### src/rtl/dct_block_sequencer.sv
// Sequences one bank of 8 DA DCT lanes: accept block, clear/enable/drain lanes, stream z0..z7.
// Latency accept->first coef = DA_CYCLES+PIPE_LAT+2 cycles; one block in flight, output stalls hold coef_data/coef_idx.
module dct_block_sequencer #(
  parameter int SAMP_W    = 8,
  parameter int COEF_W    = 19,
  parameter int DA_CYCLES = 8,
  parameter int PIPE_LAT  = 2
) (
  input  logic                  clk,
  input  logic                  rst,
  input  logic                  in_valid,
  output logic                  in_ready,
  input  logic [8*SAMP_W-1:0]   in_block,
  output logic [8*SAMP_W-1:0]   samp_bus,
  output logic                  lane_clr,
  output logic                  lane_en,
  output logic                  rom_cs,
  input  logic [8*COEF_W-1:0]   lane_out,
  output logic                  coef_valid,
  input  logic                  coef_ready,
  output logic [COEF_W-1:0]     coef_data,
  output logic [2:0]            coef_idx,
  output logic                  coef_last,
  output logic                  busy,
  output logic [15:0]           blk_count
);

  typedef enum logic [2:0] {IDLE, LOAD, RUN, DRAIN, OUT} state_t;

  localparam logic [3:0] STEP_LAST  = 4'(DA_CYCLES - 1);
  localparam logic [2:0] DRAIN_LAST = 3'(PIPE_LAT - 1);

  state_t            state, state_d;
  logic [3:0]        step, step_d;
  logic [2:0]        drain, drain_d;
  logic [2:0]        idx_d;
  logic [15:0]       blk_d;
  logic              capture;
  logic              accept;
  logic              clr_d, en_d, cs_d, vld_d, last_d, busy_d;
  logic [COEF_W-1:0] cap [8];

  assign in_ready = (state == IDLE) && !rst;
  assign accept   = in_valid && in_ready;

  always_comb begin
    state_d = state;
    step_d  = step;
    drain_d = drain;
    idx_d   = coef_idx;
    blk_d   = blk_count;
    capture = 1'b0;
    case (state)
      IDLE: begin
        step_d  = '0;
        drain_d = '0;
        if (accept) state_d = LOAD;
      end
      LOAD: begin
        step_d  = '0;
        state_d = RUN;
      end
      RUN: begin
        if (step == STEP_LAST) begin
          drain_d = '0;
          state_d = DRAIN;
        end else begin
          step_d = step + 4'd1;
        end
      end
      DRAIN: begin
        // Lane results are only valid once the ROM/accumulate pipe has flushed.
        if (drain == DRAIN_LAST) begin
          capture = 1'b1;
          idx_d   = '0;
          state_d = OUT;
        end else begin
          drain_d = drain + 3'd1;
        end
      end
      OUT: begin
        if (coef_ready) begin
          if (coef_idx == 3'd7) begin
            idx_d   = '0;
            blk_d   = blk_count + 16'd1;
            state_d = IDLE;
          end else begin
            idx_d = coef_idx + 3'd1;
          end
        end
      end
      default: state_d = IDLE;
    endcase

    // Control outputs are registered from the next state so they align with it.
    clr_d  = (state_d == LOAD);
    en_d   = (state_d == RUN);
    cs_d   = (state_d == LOAD) || (state_d == RUN) || (state_d == DRAIN);
    vld_d  = (state_d == OUT);
    last_d = (state_d == OUT) && (idx_d == 3'd7);
    busy_d = (state_d != IDLE);
  end

  always_ff @(posedge clk or posedge rst) begin
    if (rst) begin
      state      <= IDLE;
      step       <= '0;
      drain      <= '0;
      coef_idx   <= '0;
      blk_count  <= '0;
      samp_bus   <= '0;
      lane_clr   <= 1'b0;
      lane_en    <= 1'b0;
      rom_cs     <= 1'b0;
      coef_valid <= 1'b0;
      coef_last  <= 1'b0;
      busy       <= 1'b0;
      for (int k = 0; k < 8; k++) cap[k] <= '0;
    end else begin
      state      <= state_d;
      step       <= step_d;
      drain      <= drain_d;
      coef_idx   <= idx_d;
      blk_count  <= blk_d;
      lane_clr   <= clr_d;
      lane_en    <= en_d;
      rom_cs     <= cs_d;
      coef_valid <= vld_d;
      coef_last  <= last_d;
      busy       <= busy_d;
      if (accept) samp_bus <= in_block;
      if (capture) begin
        for (int k = 0; k < 8; k++) cap[k] <= lane_out[k*COEF_W +: COEF_W];
      end
    end
  end

  always_comb begin
    coef_data = cap[coef_idx];
  end

endmodule
### config.mk
export PLATFORM = ihp-sg13g2
export DESIGN_NAME = dct_block_sequencer
export DESIGN_NICKNAME = d
export VERILOG_FILES = /design/src/rtl/dct_block_sequencer.sv
export SDC_FILE = /design/constraint.sdc
export NUM_CORES = 1
export LEC_CHECK = 0
export ABC_AREA = 1
export BUFFER_PORTS_ARGS = -buffer_cell sg13g2_buf_2
export CORE_MARGIN = 24
export CORE_UTILIZATION = 32
export DETAILED_ROUTE_END_ITERATION = 12
export PLACE_DENSITY_LB_ADDON = 0.15
export SKIP_CTS_REPAIR_TIMING = 1
export SYNTH_ARGS = -nofsm -noshare
export SYNTH_HDL_FRONTEND = slang
export SYNTH_SLANG_ARGS = --single-unit
### constraint.sdc
create_clock -name clk -period 8.49 [get_ports clk]
set_input_delay 1.2735 -clock clk [delete_from_list [all_inputs] [get_ports clk]]
set_output_delay 1.2735 -clock clk [all_outputs]
set_load 0.01 [all_outputs]
### Yosys cells after proc, flatten, opt, wreduce, memory -nomap -nowiden

Index checks and enable logic that the tools add are counted.

| operators by class | value |
|---|---|
| bitwise gates (word level) | 1 |
| equal/unequal tests | 15 |
| reduce and logical (&&, ||, !) cells | 14 |
| muxes and demuxes | 20 |
| $lt $le $gt $ge | 1 |
| $add $sub $neg | 4 |

Operator list:

| operator | count |
|---|---|
| binary-select mux 19 bit (select 3 bit) | 1 |
| two-way mux 19 bit | 2 |
| two-way mux 3 bit | 10 |
| adder 16 x 1 -> 16 bit (second input constant) | 1 |
| one-hot mux 3 bit (5 select lines) | 1 |
| == test 3 x 2 -> 1 bit (second input constant) | 4 |
| == test 3 bit (second input constant) | 4 |
| == test 3 x 1 -> 1 bit (second input constant) | 3 |
| one-hot mux 3 bit (3 select lines) | 1 |
| one-hot mux 4 bit (2 select lines) | 1 |
| adder 3 x 1 -> 3 bit (second input constant) | 2 |
| != test 2 bit (second input constant) | 3 |
| one-hot mux 3 bit (2 select lines) | 1 |
| AND reduction 3 bit | 2 |
| nonzero test 3 bit | 2 |
| adder 4 x 1 -> 4 bit (second input constant) | 1 |
| == test 4 x 3 -> 1 bit (second input constant) | 1 |
| greater-or-equal comparator 4 bit (second input constant) | 1 |
| two-way mux 4 bit | 1 |
| NOT 3 -> 4 bit | 1 |
| logical AND 1 bit | 3 |
| logical NOT 3 bit | 1 |
| logical OR 1 bit | 2 |
| two-way mux 1 bit | 2 |
| 4 further kinds | 4 |

| word-level totals | value |
|---|---|
| logic and storage cells | 75 |
| register bits after elaboration | 251 |
| output and inout port bits | 109 |
| input bits | 220 |

### Depth between registers and ports, before layout

Gate-level depths: netlist of the first run.

| depth | value |
|---|---|
| depth after elaboration | 8 |
| depth in mapped cells | 11 |
| depth with buffers taken out | 10 |

### Worst setup path before layout of the first run

No wires, ideal clock.

| timing path | value |
|---|---|
| path type | input-to-output |
| start point | input port rst |
| end point | output port in_ready |
| data arrival time | 1.444 ns |
| setup slack | 5.772 ns |
| required time | 7.217 ns |
| path buffers | 0 |
| stages on the path | 1 |
| cell sequence | nor3_1 |

| on the way | value |
|---|---|
| word-level cells in the longest chain between the ends | 2 |

Ends and longest elaborated chain:

| item | line | RTL |
|---|---|---|
| from (decl) | 10 | `input logic rst,` |
| logical NOT 1 bit (no line) | -- |  |
| logical AND 1 bit | 43 | `assign in_ready = (state == IDLE) && !rst;` |
| to (decl) | 12 | `output logic in_ready,` |

Every way passes these cells.

### Worst setup path in the final report of the first run

| timing path | value |
|---|---|
| start point | register coef_idx[2] |
| end point | output port coef_data[2] |

| on the way | value |
|---|---|
| word-level cells in the longest chain between the ends | 4 |

Ends and longest elaborated chain:

| item | line | RTL |
|---|---|---|
| from (decl) | 22 | `output logic [2:0] coef_idx,` |
| from (signal assigned) | 123 | `coef_idx <= idx_d;` |
| NOT 3 -> 4 bit (implied by the code) | 139 | `coef_data = cap[coef_idx];` |
| binary-select mux 19 bit (select 3 bit) | 139 |  |
| two-way mux 19 bit (implied by the code) (2 in series) | 139 |  |
| to (decl) | 21 | `output logic [COEF_W-1:0] coef_data,` |

Every way passes these cells. The select of a mux whose other input is x is not followed.

==> results of run 1 <==
routing by layer:
metal | part of all wire [%] | wire length [um]
Metal5 | 0 | 0
Metal4 | 1.8 | 916
Metal3 | 46 | 23300
Metal2 | 52 | 26300
worst paths after layout:
path	to	slack [ns]	depth (start not counted)
setup / recovery	coef_data[2]	4.87	13
min in group asynchronous	samp_bus[54]	1.31	2
hold reg to reg	step[3]	0.28	1
setup reg to reg	cap[42]	6.40	10
max in group asynchronous	cap[10]	5.78	8
hold / removal	step[3]	0.28	1
cells by family (layout without fill, tap and decap cells):
logic type	Yosys count	in the layout	share of synthesized area, %
compound gates	241	241	11.3
xor+xnor	15	15	1.09
buf+inv	167	600	5.43
flops	250	250	61.4
mux	143	143	13.0
simple gates	196	196	7.79
synthesized netlist by cell type (all sizes together):
library cell  number  area share, %
xnor2              9           0.65
buf               65            2.6
nor2              93            3.4
nand4              3           0.16
nor2b              3           0.15
xor2               6           0.44
mux2             143             13
a21oi            138            6.3
nand2b            18           0.82
nand2             59            2.2
nand3              9           0.41
a21o               1          0.064
and3               1          0.064
a22oi             38            2.1
dfrbpq           250             61
inv              102            2.8
o21ai             64            2.9
nor3              10           0.56
area by class of cell:
cell class                 instances  area (um2)  area share (%)
clock buffer                      42        1710            6.83
multi-input combinational        595        6630            26.5
sequential                       250       12200            48.9
inverter                         102         555            2.22
timing repair buffer             456        3900            15.6
cells in the final DEF (no fill, tap or decap), types with 6 or more instances in the layout:
cell type	synthesis	routed
o21ai_1	64	64
xnor2_1	9	9
buf_16	0	33
a21oi_1	138	138
nor2_1	91	91
xor2_1	6	6
buf_8	2	9
buf_1	53	128
buf_2	9	328
dfrbpq_1	250	250
nand3_1	9	9
mux2_1	143	143
a22oi_1	38	38
nand2_1	56	56
nand2b_1	18	18
inv_1	102	102
nor3_1	7	7
report_power, final:
| group | internal (mW) | switching, mW | total (mW) |
|---|---|---|---|
| clock network | 0.642 | 0.345 | 0.988 |
| logic | 0.594 | 0.700 | 1.29 |
| registers | 2.34 | 0.158 | 2.49 |
| total | 3.57 | 1.20 | 4.78 |
state kept, by name, summed over array words and instances, names as in the netlist:
signal / count
lane_clr: 1
coef_idx: 3
cap: 152
state: 2
lane_en: 1
samp_bus: 64
coef_last: 1
blk_count: 16
coef_valid: 1
drain: 3
rom_cs: 1
step: 4
busy: 1
worst max-delay path, stage by stage (launching register included):
cell      delay [ns]
dfrbpq_1        0.24
buf_1           0.16
buf_1           0.16
buf_1           0.18
buf_1           0.18
buf_1           0.15
buf_1           0.16
buf_1           0.18
buf_1           0.18
nand2_1         0.08
o21ai_1         0.05
a22oi_1         0.12
a22oi_1         0.10
buf_2           0.11
==> impl_metrics.ini, run 1 <==
[outcome]
outcome = complete, no violations

[place]
post-place-cells = 1403
post-place-ws_ns = 5.18
routabilityCongestion = 0.536
port_buffers = 328
place_area_mm2 = 0.0233
dpl.hpwl_mm = 42.3

[clock_network]
cts_sinks = 250
cts_made_buffers = 41
clockRootBuffer = buf_8
clk_pin_slew_ns = 0.02
clock_path_buffers = 3
cts_max_level = 3
cts_tree = built
clk_latency_ns = 0.29

[timing]
fin_ws_ns = 4.87
setup_tns_ns = 0
rsz0062_at_grt = no
finalMaxSlewViolations = 0
fmax_ghz = 0.276
max-slew-margin-rel_pct = 90.1
period_share_pct = 42.6
finalSetupViolCount = 0
fanout_violations = 0
min_period_ns = 3.62
worstMarginPinSlew_ns = 0.249
fin_worst_skew_ns = 0.00770
fin_hold_ws_ns = 0.276
hold_violations = 0

[global_routing]
top_usage_layer = Metal2
use_metal3_pct = 12.2
track_usage_pct = 7.29
grt_pass1_vias = 9253
grt_use_metal4_pct = 0
grt_pass1_wl_mm = 71.9
antenna_found_initial = 0
grt.overflow.total = 0
grtUsagemetal2_pct = 17.4
grt_start_max_net_pins = 9

[floorplanning]
start_util_pct = 32.5
taps = 0
die_h_um = 298
core-area_mm2 = 0.0613
die_area_mm2 = 0.0886
pin_count = 329
num_rows = 65
die_w_um = 298

[logic_synthesis]
synth_area_mm2 = 0.0200
syn_area_per_cell_um2 = 19.7
synthDistinctLibCells = 25
syn_nets = 1232
synth-warning-count = 1
synthCells = 1012
ys_seq_elements = 250
seq_area_frac_synth_pct = 61.4

[pwr]
power_mw = 4.78
power_density_mw_per_mm2 = 191
leakage_nw = 2420
ir_worst_vdd_mv = 3.54

[drt]
vias = 8325
wire_per_inst_um = 34.9
drc = 0
drt_iter0_markers = 360
drt_first_pass_iters = 4
wl_mm = 50.5
viasPerCell = 5.76
drtAntennaViolNets = 0

[critical_path]
crit_start = coef_idx[2]
cp.required_ns = 7.22
start_kind = flip-flop
r2r_start = coef_valid
critPathArrivalTime_ns = 2.34
path_max_fanout = 8
path_class = reg -> out
endpoint_kind = primary output

[final_layout]
final_cells = 1445
synthToLayoutAreaGrowth_pct = 25.5
n_fill_cell = 3809
fin_util_pct = 40.8
diodes = 0
fin_nets = 1666
layout-drive-gt1-share_pct = 26.2
final_cell_area_mm2 = 0.0250

[hold_path]
worstHoldPathType = reg -> reg
hp-start = step[3]

[run]
cap_violations = 0
(Power assumes the default switching activity.)
==> run 2: changes to the inputs <==
--- a/config.mk
+++ b/config.mk
@@ -5,7 +5,7 @@
 export SDC_FILE = /design/constraint.sdc
 export NUM_CORES = 1
 export LEC_CHECK = 0
-export ABC_AREA = 1
+export ABC_AREA = 0
 export BUFFER_PORTS_ARGS = -buffer_cell sg13g2_buf_2
 export CORE_MARGIN = 24
 export CORE_UTILIZATION = 32
==> constraint.sdc (replaced) <==
create_clock -name clk -period 2.9 [get_ports clk]
set_input_delay 0.435 -clock clk [delete_from_list [all_inputs] [get_ports clk]]
set_output_delay 0.435 -clock clk [all_outputs]
set_load 0.01 [all_outputs]
==> impl_metrics.ini, run 2 <==
[critical_path]
path_max_fanout = 8
slowest_delay_ns = 0.33
r2r-end = cap[66]
r2r_start = coef_valid
endpoint_kind = primary output
reg2reg_depth = 6
critPathArrivalTime_ns = 1.73
crit_family = buffers and inverters
r2r_slack_ns = 1.22
cp.required_ns = 2.47
critical_path_buf_inv_count = 3
critPathMostFrequentCell = buf_2
crit_chain = buf_1 -> buf_2 -> mux4_1 -> mux2_1 -> buf_2
start_kind = flip-flop
crit_slowest_cell = dfrbpq_1
path_class = reg -> out

[final_layout]
final_cell_area_mm2 = 0.0246
multi_input_area_mm2 = 0.00683
synthToLayoutAreaGrowth_pct = 24.0
fin_nets = 1326
largest_reg_flops = 152
n_fill_cell = 3618
reg_top3 = cap: 152 flops, samp_bus: 64 flops, blk_count: 16 flops
diodes = 0
seq_area_mm2 = 0.0122
regMostFlops = cap
layout-drive-gt1-share_pct = 34.5
final_common_cell = buf_2
final_cell_mix = 332 x buf_2, 250 x dfrbpq_1, 239 x mux2_1

[logic_synthesis]
synth-simple-area-share_pct = 3.10
synth_ff_type = dfrbpq_1
synth-xor-area-share_pct = 1.25
synth_commonest_cells = 250 x dfrbpq_1, 239 x mux2_1, 38 x mux4_1
synth-warning-count = 1
synth_top_cell_by_area = dfrbpq_1
synthCells = 681
ys_seq_elements = 250
syn_nets = 901
netlist_top_cells_area = dfrbpq_1 62%, mux2_1 22%, mux4_1 7.3%, buf_8 2.0%, xnor2_1 1.0%
synth_compound_area_share_pct = 0.943
synth_comb_area_leader = multiplexers
synth_top_cell_area_share_pct = 61.8
synthDistinctLibCells = 31
syn_area_per_cell_um2 = 29.1
seq_area_frac_synth_pct = 61.8
synth.most_common_cell = dfrbpq_1
synth_area_mm2 = 0.0198
yosys-mux-area-fraction_pct = 29.2

[global_routing]
grtUsagemetal2_pct = 13.2
grt.overflow.total = 0
top_usage_layer = Metal3
use_metal3_pct = 13.9
grt_pass1_wl_mm = 66.7
grt_pass1_vias = 7985
track_usage_pct = 6.83
grt_start_max_net_pins = 9
grt_use_metal4_pct = 0
antenna_found_initial = 0

[drt]
wire_per_inst_um = 42.5
wl_mm = 46.9
drt_iter0_markers = 231
drc = 0
vias = 6817
viasPerCell = 6.17
drt_first_pass_iters = 4
drtAntennaViolNets = 0

[timing]
period_share_pct = 74.7
fin_worst_skew_ns = 0.00562
finalMaxSlewViolations = 0
finalSetupViolCount = 0
rsz0062_at_grt = no
fanout_violations = 0
max-slew-margin-rel_pct = 84.1
fmax_ghz = 0.462
worstMarginPinSlew_ns = 0.397
hold_violations = 0
setup_tns_ns = 0
min_period_ns = 2.17

[floorplanning]
num_rows = 65
die_h_um = 297
taps = 0
pin_count = 329
start_util_pct = 32.4
core-area_mm2 = 0.0611
die_area_mm2 = 0.0881
die_w_um = 297

[place]
routabilityCongestion = 0.611
port_buffers = 328
dpl.hpwl_mm = 38.1
place_area_mm2 = 0.0228

[clock_network]
cts_max_level = 3
cts_made_buffers = 41
cts_tree = built
clk_pin_slew_ns = 0.02
clockRootBuffer = buf_8
clk_latency_ns = 0.29
clock_path_buffers = 3
cts_sinks = 250

[hold_path]
worstHoldPathType = reg -> reg
hold-path-endpoint = blk_count[13]
hp-start = blk_count[13]
whs_path_depth = 1

[pwr]
power_density_mw_per_mm2 = 536
ir_worst_vdd_mv = 4.23
leakage_nw = 2470

[run]
cap_violations = 0

[outcome]
outcome = complete, no violations
-- run 2: cell count changes in the layout (fill, tap and decap cells not counted), moves of 5 or more --
| cell | change |
|---|---|
| a21oi_1 | -131 |
| a22oi_1 | -37 |
| buf_1 | -36 |
| inv_1 | -95 |
| mux2_1 | +96 |
| mux4_1 | +38 |
| nand2_1 | -48 |
| nand2b_1 | -14 |
| nand4_1 | +5 |
| nor2_1 | -80 |
| o21ai_1 | -53 |
| xnor2_1 | +5 |
-- run 2: cell families after synthesis --
family / Yosys count
compound gates: 20
xor+xnor: 17
buf+inv: 53
mux: 277
simple gates: 64
flops: 250
-- run 2: worst reg2reg max path, stage by stage, from the launching register on --
cell and delay (ns):
dfrbpq_1 0.27, nand3b_1 0.12, or3_1 0.27, buf_1 0.25, buf_1 0.22, buf_1 0.23, mux2_1 0.20
-- run 2: layer usage --
metal / part of all wire [%] / wire [um] / vias to the layer above
Metal1: - / - / 3580
Metal2: 43 / 20300 / 3210
Metal3: 57 / 26500 / 23
Metal4: 0.13 / 61 / 4
Metal5: 0.021 / 10 / -
-- run 2: worst max path at each step --
stage	startpoint	end	slack, ns	cells past startpoint
final	coef_idx[0]	coef_data[1]	0.73	5
after global routing	coef_idx[0]	coef_data[4]	0.58	5
after CTS	coef_idx[0]	coef_data[4]	0.66	5
after detailed placement	coef_idx[0]	coef_data[4]	1.00	5
after global placement	coef_idx[0]	coef_data[4]	1.08	5
after floorplan	rst	blk_count[0]	0.12	1
-- run 2: stage by stage --
stage                     hold WS [ns]  cells  power, mW  setup WS, ns  util [%]
after CTS                        0.290   1105       13.3         0.660      40.2
after floorplan                  0.264    681       9.27         0.119         -
after detailed placement         0.283   1063       10.4          1.00      37.4
after global placement           0.276   1063       10.4          1.08      37.4
final                            0.288   1105       13.2         0.733      40.2
after global routing             0.288   1105       13.7         0.576      40.2
-- run 2: cell type report --
cell class / instances / share of cell area, %
clock buffer: 42 / 6.96
inverter: 9 / 0.214
multi-input combinational: 378 / 27.8
sequential: 250 / 49.9
timing repair buffer: 426 / 15.1
-- run 2: power by group --
part	total (mW)	internal, mW	switching, mW
Clock	2.89	1.88	1.01
Combinational	2.91	1.80	1.11
Sequential	7.37	6.82	0.549
==> run 3: changes to the inputs <==
==> constraint.sdc (replaced) <==
create_clock -name clk -period 1.9 [get_ports clk]
set_input_delay 0.285 -clock clk [delete_from_list [all_inputs] [get_ports clk]]
set_output_delay 0.285 -clock clk [all_outputs]
set_load 0.01 [all_outputs]
==> impl_metrics.ini, run 3 (synthesis gave the netlist of run 2 again) <==
[timing]
min_period_ns = 1.70
fin_worst_skew_ns = 0.00423
finalSetupViolCount = 0
hold_violations = 0
fanout_violations = 0
fmax_ghz = 0.587
rsz0062_at_grt = no
period_share_pct = 89.7
setup_tns_ns = 0
finalMaxSlewViolations = 0
worstMarginPinSlew_ns = 0.250
max-slew-margin-rel_pct = 90.0

[drt]
drtAntennaViolNets = 0
wire_per_inst_um = 41.8
drc = 0
drt_iter0_markers = 254
vias = 6814
wl_mm = 46.7
viasPerCell = 6.09
drt_first_pass_iters = 4

[critical_path]
path_max_fanout = 8
r2r-end = blk_count[7]
slowest_delay_ns = 0.31
critPathArrivalTime_ns = 1.42
start_kind = flip-flop
endpoint_kind = primary output
reg2reg_depth = 6
r2r_slack_ns = 0.46
cp.required_ns = 1.62
crit_slowest_cell = dfrbpq_1
crit_end = coef_data[16]
path_class = reg -> out
crit_start = coef_idx[2]
r2r_start = coef_idx[0]
crit_chain = buf_8 -> buf_1 -> mux4_1 -> mux2_1 -> buf_2

[place]
port_buffers = 328
routabilityCongestion = 0.614
place_area_mm2 = 0.0231
post-place-cells = 1077
dpl.hpwl_mm = 38.0

[pwr]
sequentialPowerShare_pct = 55.6
switchingPower_mw = 4.15
pwr-share-comb_pct = 22.5
switching_share_pct = 20.5
ir_worst_vdd_mv = 11.9
leakage_nw = 2460
clock_power_share_pct = 21.9
p_int_mw = 16.1
power_density_mw_per_mm2 = 815

[final_layout]
final_cells = 1119
final_common_cell = buf_2
multi_input_area_mm2 = 0.00683
seq_area_mm2 = 0.0122
n_fill_cell = 3590
diodes = 0
reg_top3 = cap: 152 flops, samp_bus: 64 flops, blk_count: 16 flops
synthToLayoutAreaGrowth_pct = 25.4
final_cell_area_mm2 = 0.0248
regMostFlops = cap
layout-drive-gt1-share_pct = 36.4
fin_nets = 1340
final_cell_mix = 348 x buf_2, 250 x dfrbpq_1, 239 x mux2_1
largest_reg_flops = 152

[floorplanning]
pin_count = 329
core-area_mm2 = 0.0611
start_util_pct = 32.4
die_w_um = 297
taps = 0
die_h_um = 297
die_area_mm2 = 0.0881
num_rows = 65

[clock_network]
cts_tree = built
cts_made_buffers = 41
clock_path_buffers = 3
cts_max_level = 3
cts_sinks = 250
clk_pin_slew_ns = 0.03
clk_latency_ns = 0.29
clockRootBuffer = buf_8

[hold_path]
worstHoldPathType = in -> reg

[global_routing]
grt_pass1_wl_mm = 66.5
track_usage_pct = 6.83
antenna_found_initial = 0
grt.overflow.total = 0
grt_pass1_vias = 8004
grt_start_max_net_pins = 9

[run]
cap_violations = 0

[outcome]
outcome = complete, no violations
==> run 3: changes by cell type in the layout (fill, tap and decap cells not counted) <==
cell	previous run	this run
buf_2	332	348
inv_2	2	1
buf_1	92	80
inv_4	0	1
buf_8	10	19
buf_4	1	2
==> run 3: power groups by stage <==
| stage | Clock (mW) | Combinational [mW] | Sequential (mW) |
|---|---|---|---|
| finish | 4.43 | 4.55 | 11.3 |
| global route | 4.71 | 4.96 | 11.5 |
| CTS | 4.50 | 4.63 | 11.3 |
| detailed placement | 0 | 4.59 | 11.3 |
| global placement | 0 | 4.61 | 11.4 |
| floorplan | 0 | 2.95 | 11.2 |
==> run 3: cell type report <==
type	instances	area share, %
flip-flops and latches	250	49.3
multi-input cells	378	27.5
repair buffers	440	16.1
clock buffers	42	6.88
inverters	9	0.226
==> run 3: stage by stage <==
| step | hold slack (ns) | worst slack [ns] | utilization [%] | total power [mW] |
|---|---|---|---|---|
| global placement | 0.276 | 0.413 | 37.9 | 16.0 |
| detailed placement | 0.278 | 0.394 | 37.9 | 15.9 |
| CTS | 0.145 | 0.128 | 40.7 | 20.4 |
| finish | 0.182 | 0.195 | 40.7 | 20.2 |
| global route | 0.134 | 0.0580 | 40.7 | 21.1 |
| floorplan | 0.264 | 0.308 | - | 14.1 |
==> run 3: worst max-delay path, delay by kind of cell (launching register included) <==
kind | cells | cell delay, ns
flops | 1 | 0.31
buf+inv | 3 | 0.42
mux | 2 | 0.40
==> run 3: worst min-delay path by stage <==
stage                        from  cells past startpoint            end  slack [ns]
finish               lane_out[18]                      2       cap[151]        0.18
global route         lane_out[94]                      2        cap[75]        0.13
CTS                  lane_out[94]                      2        cap[75]        0.15
detailed placement  blk_count[15]                      1  blk_count[15]        0.28
global placement    blk_count[15]                      1  blk_count[15]        0.28
floorplan                 step[3]                      2        step[3]        0.26
==> run 3: per-layer routing <==
metal	part of all wire (%)	GRT usage [%]	up-vias	wire length, um
Metal1	-	-	3619	-
Metal2	46	14.0	3183	21400
Metal3	54	13.3	12	25300
Metal4	0.10	0	0	47
Metal5	0	0	-	0
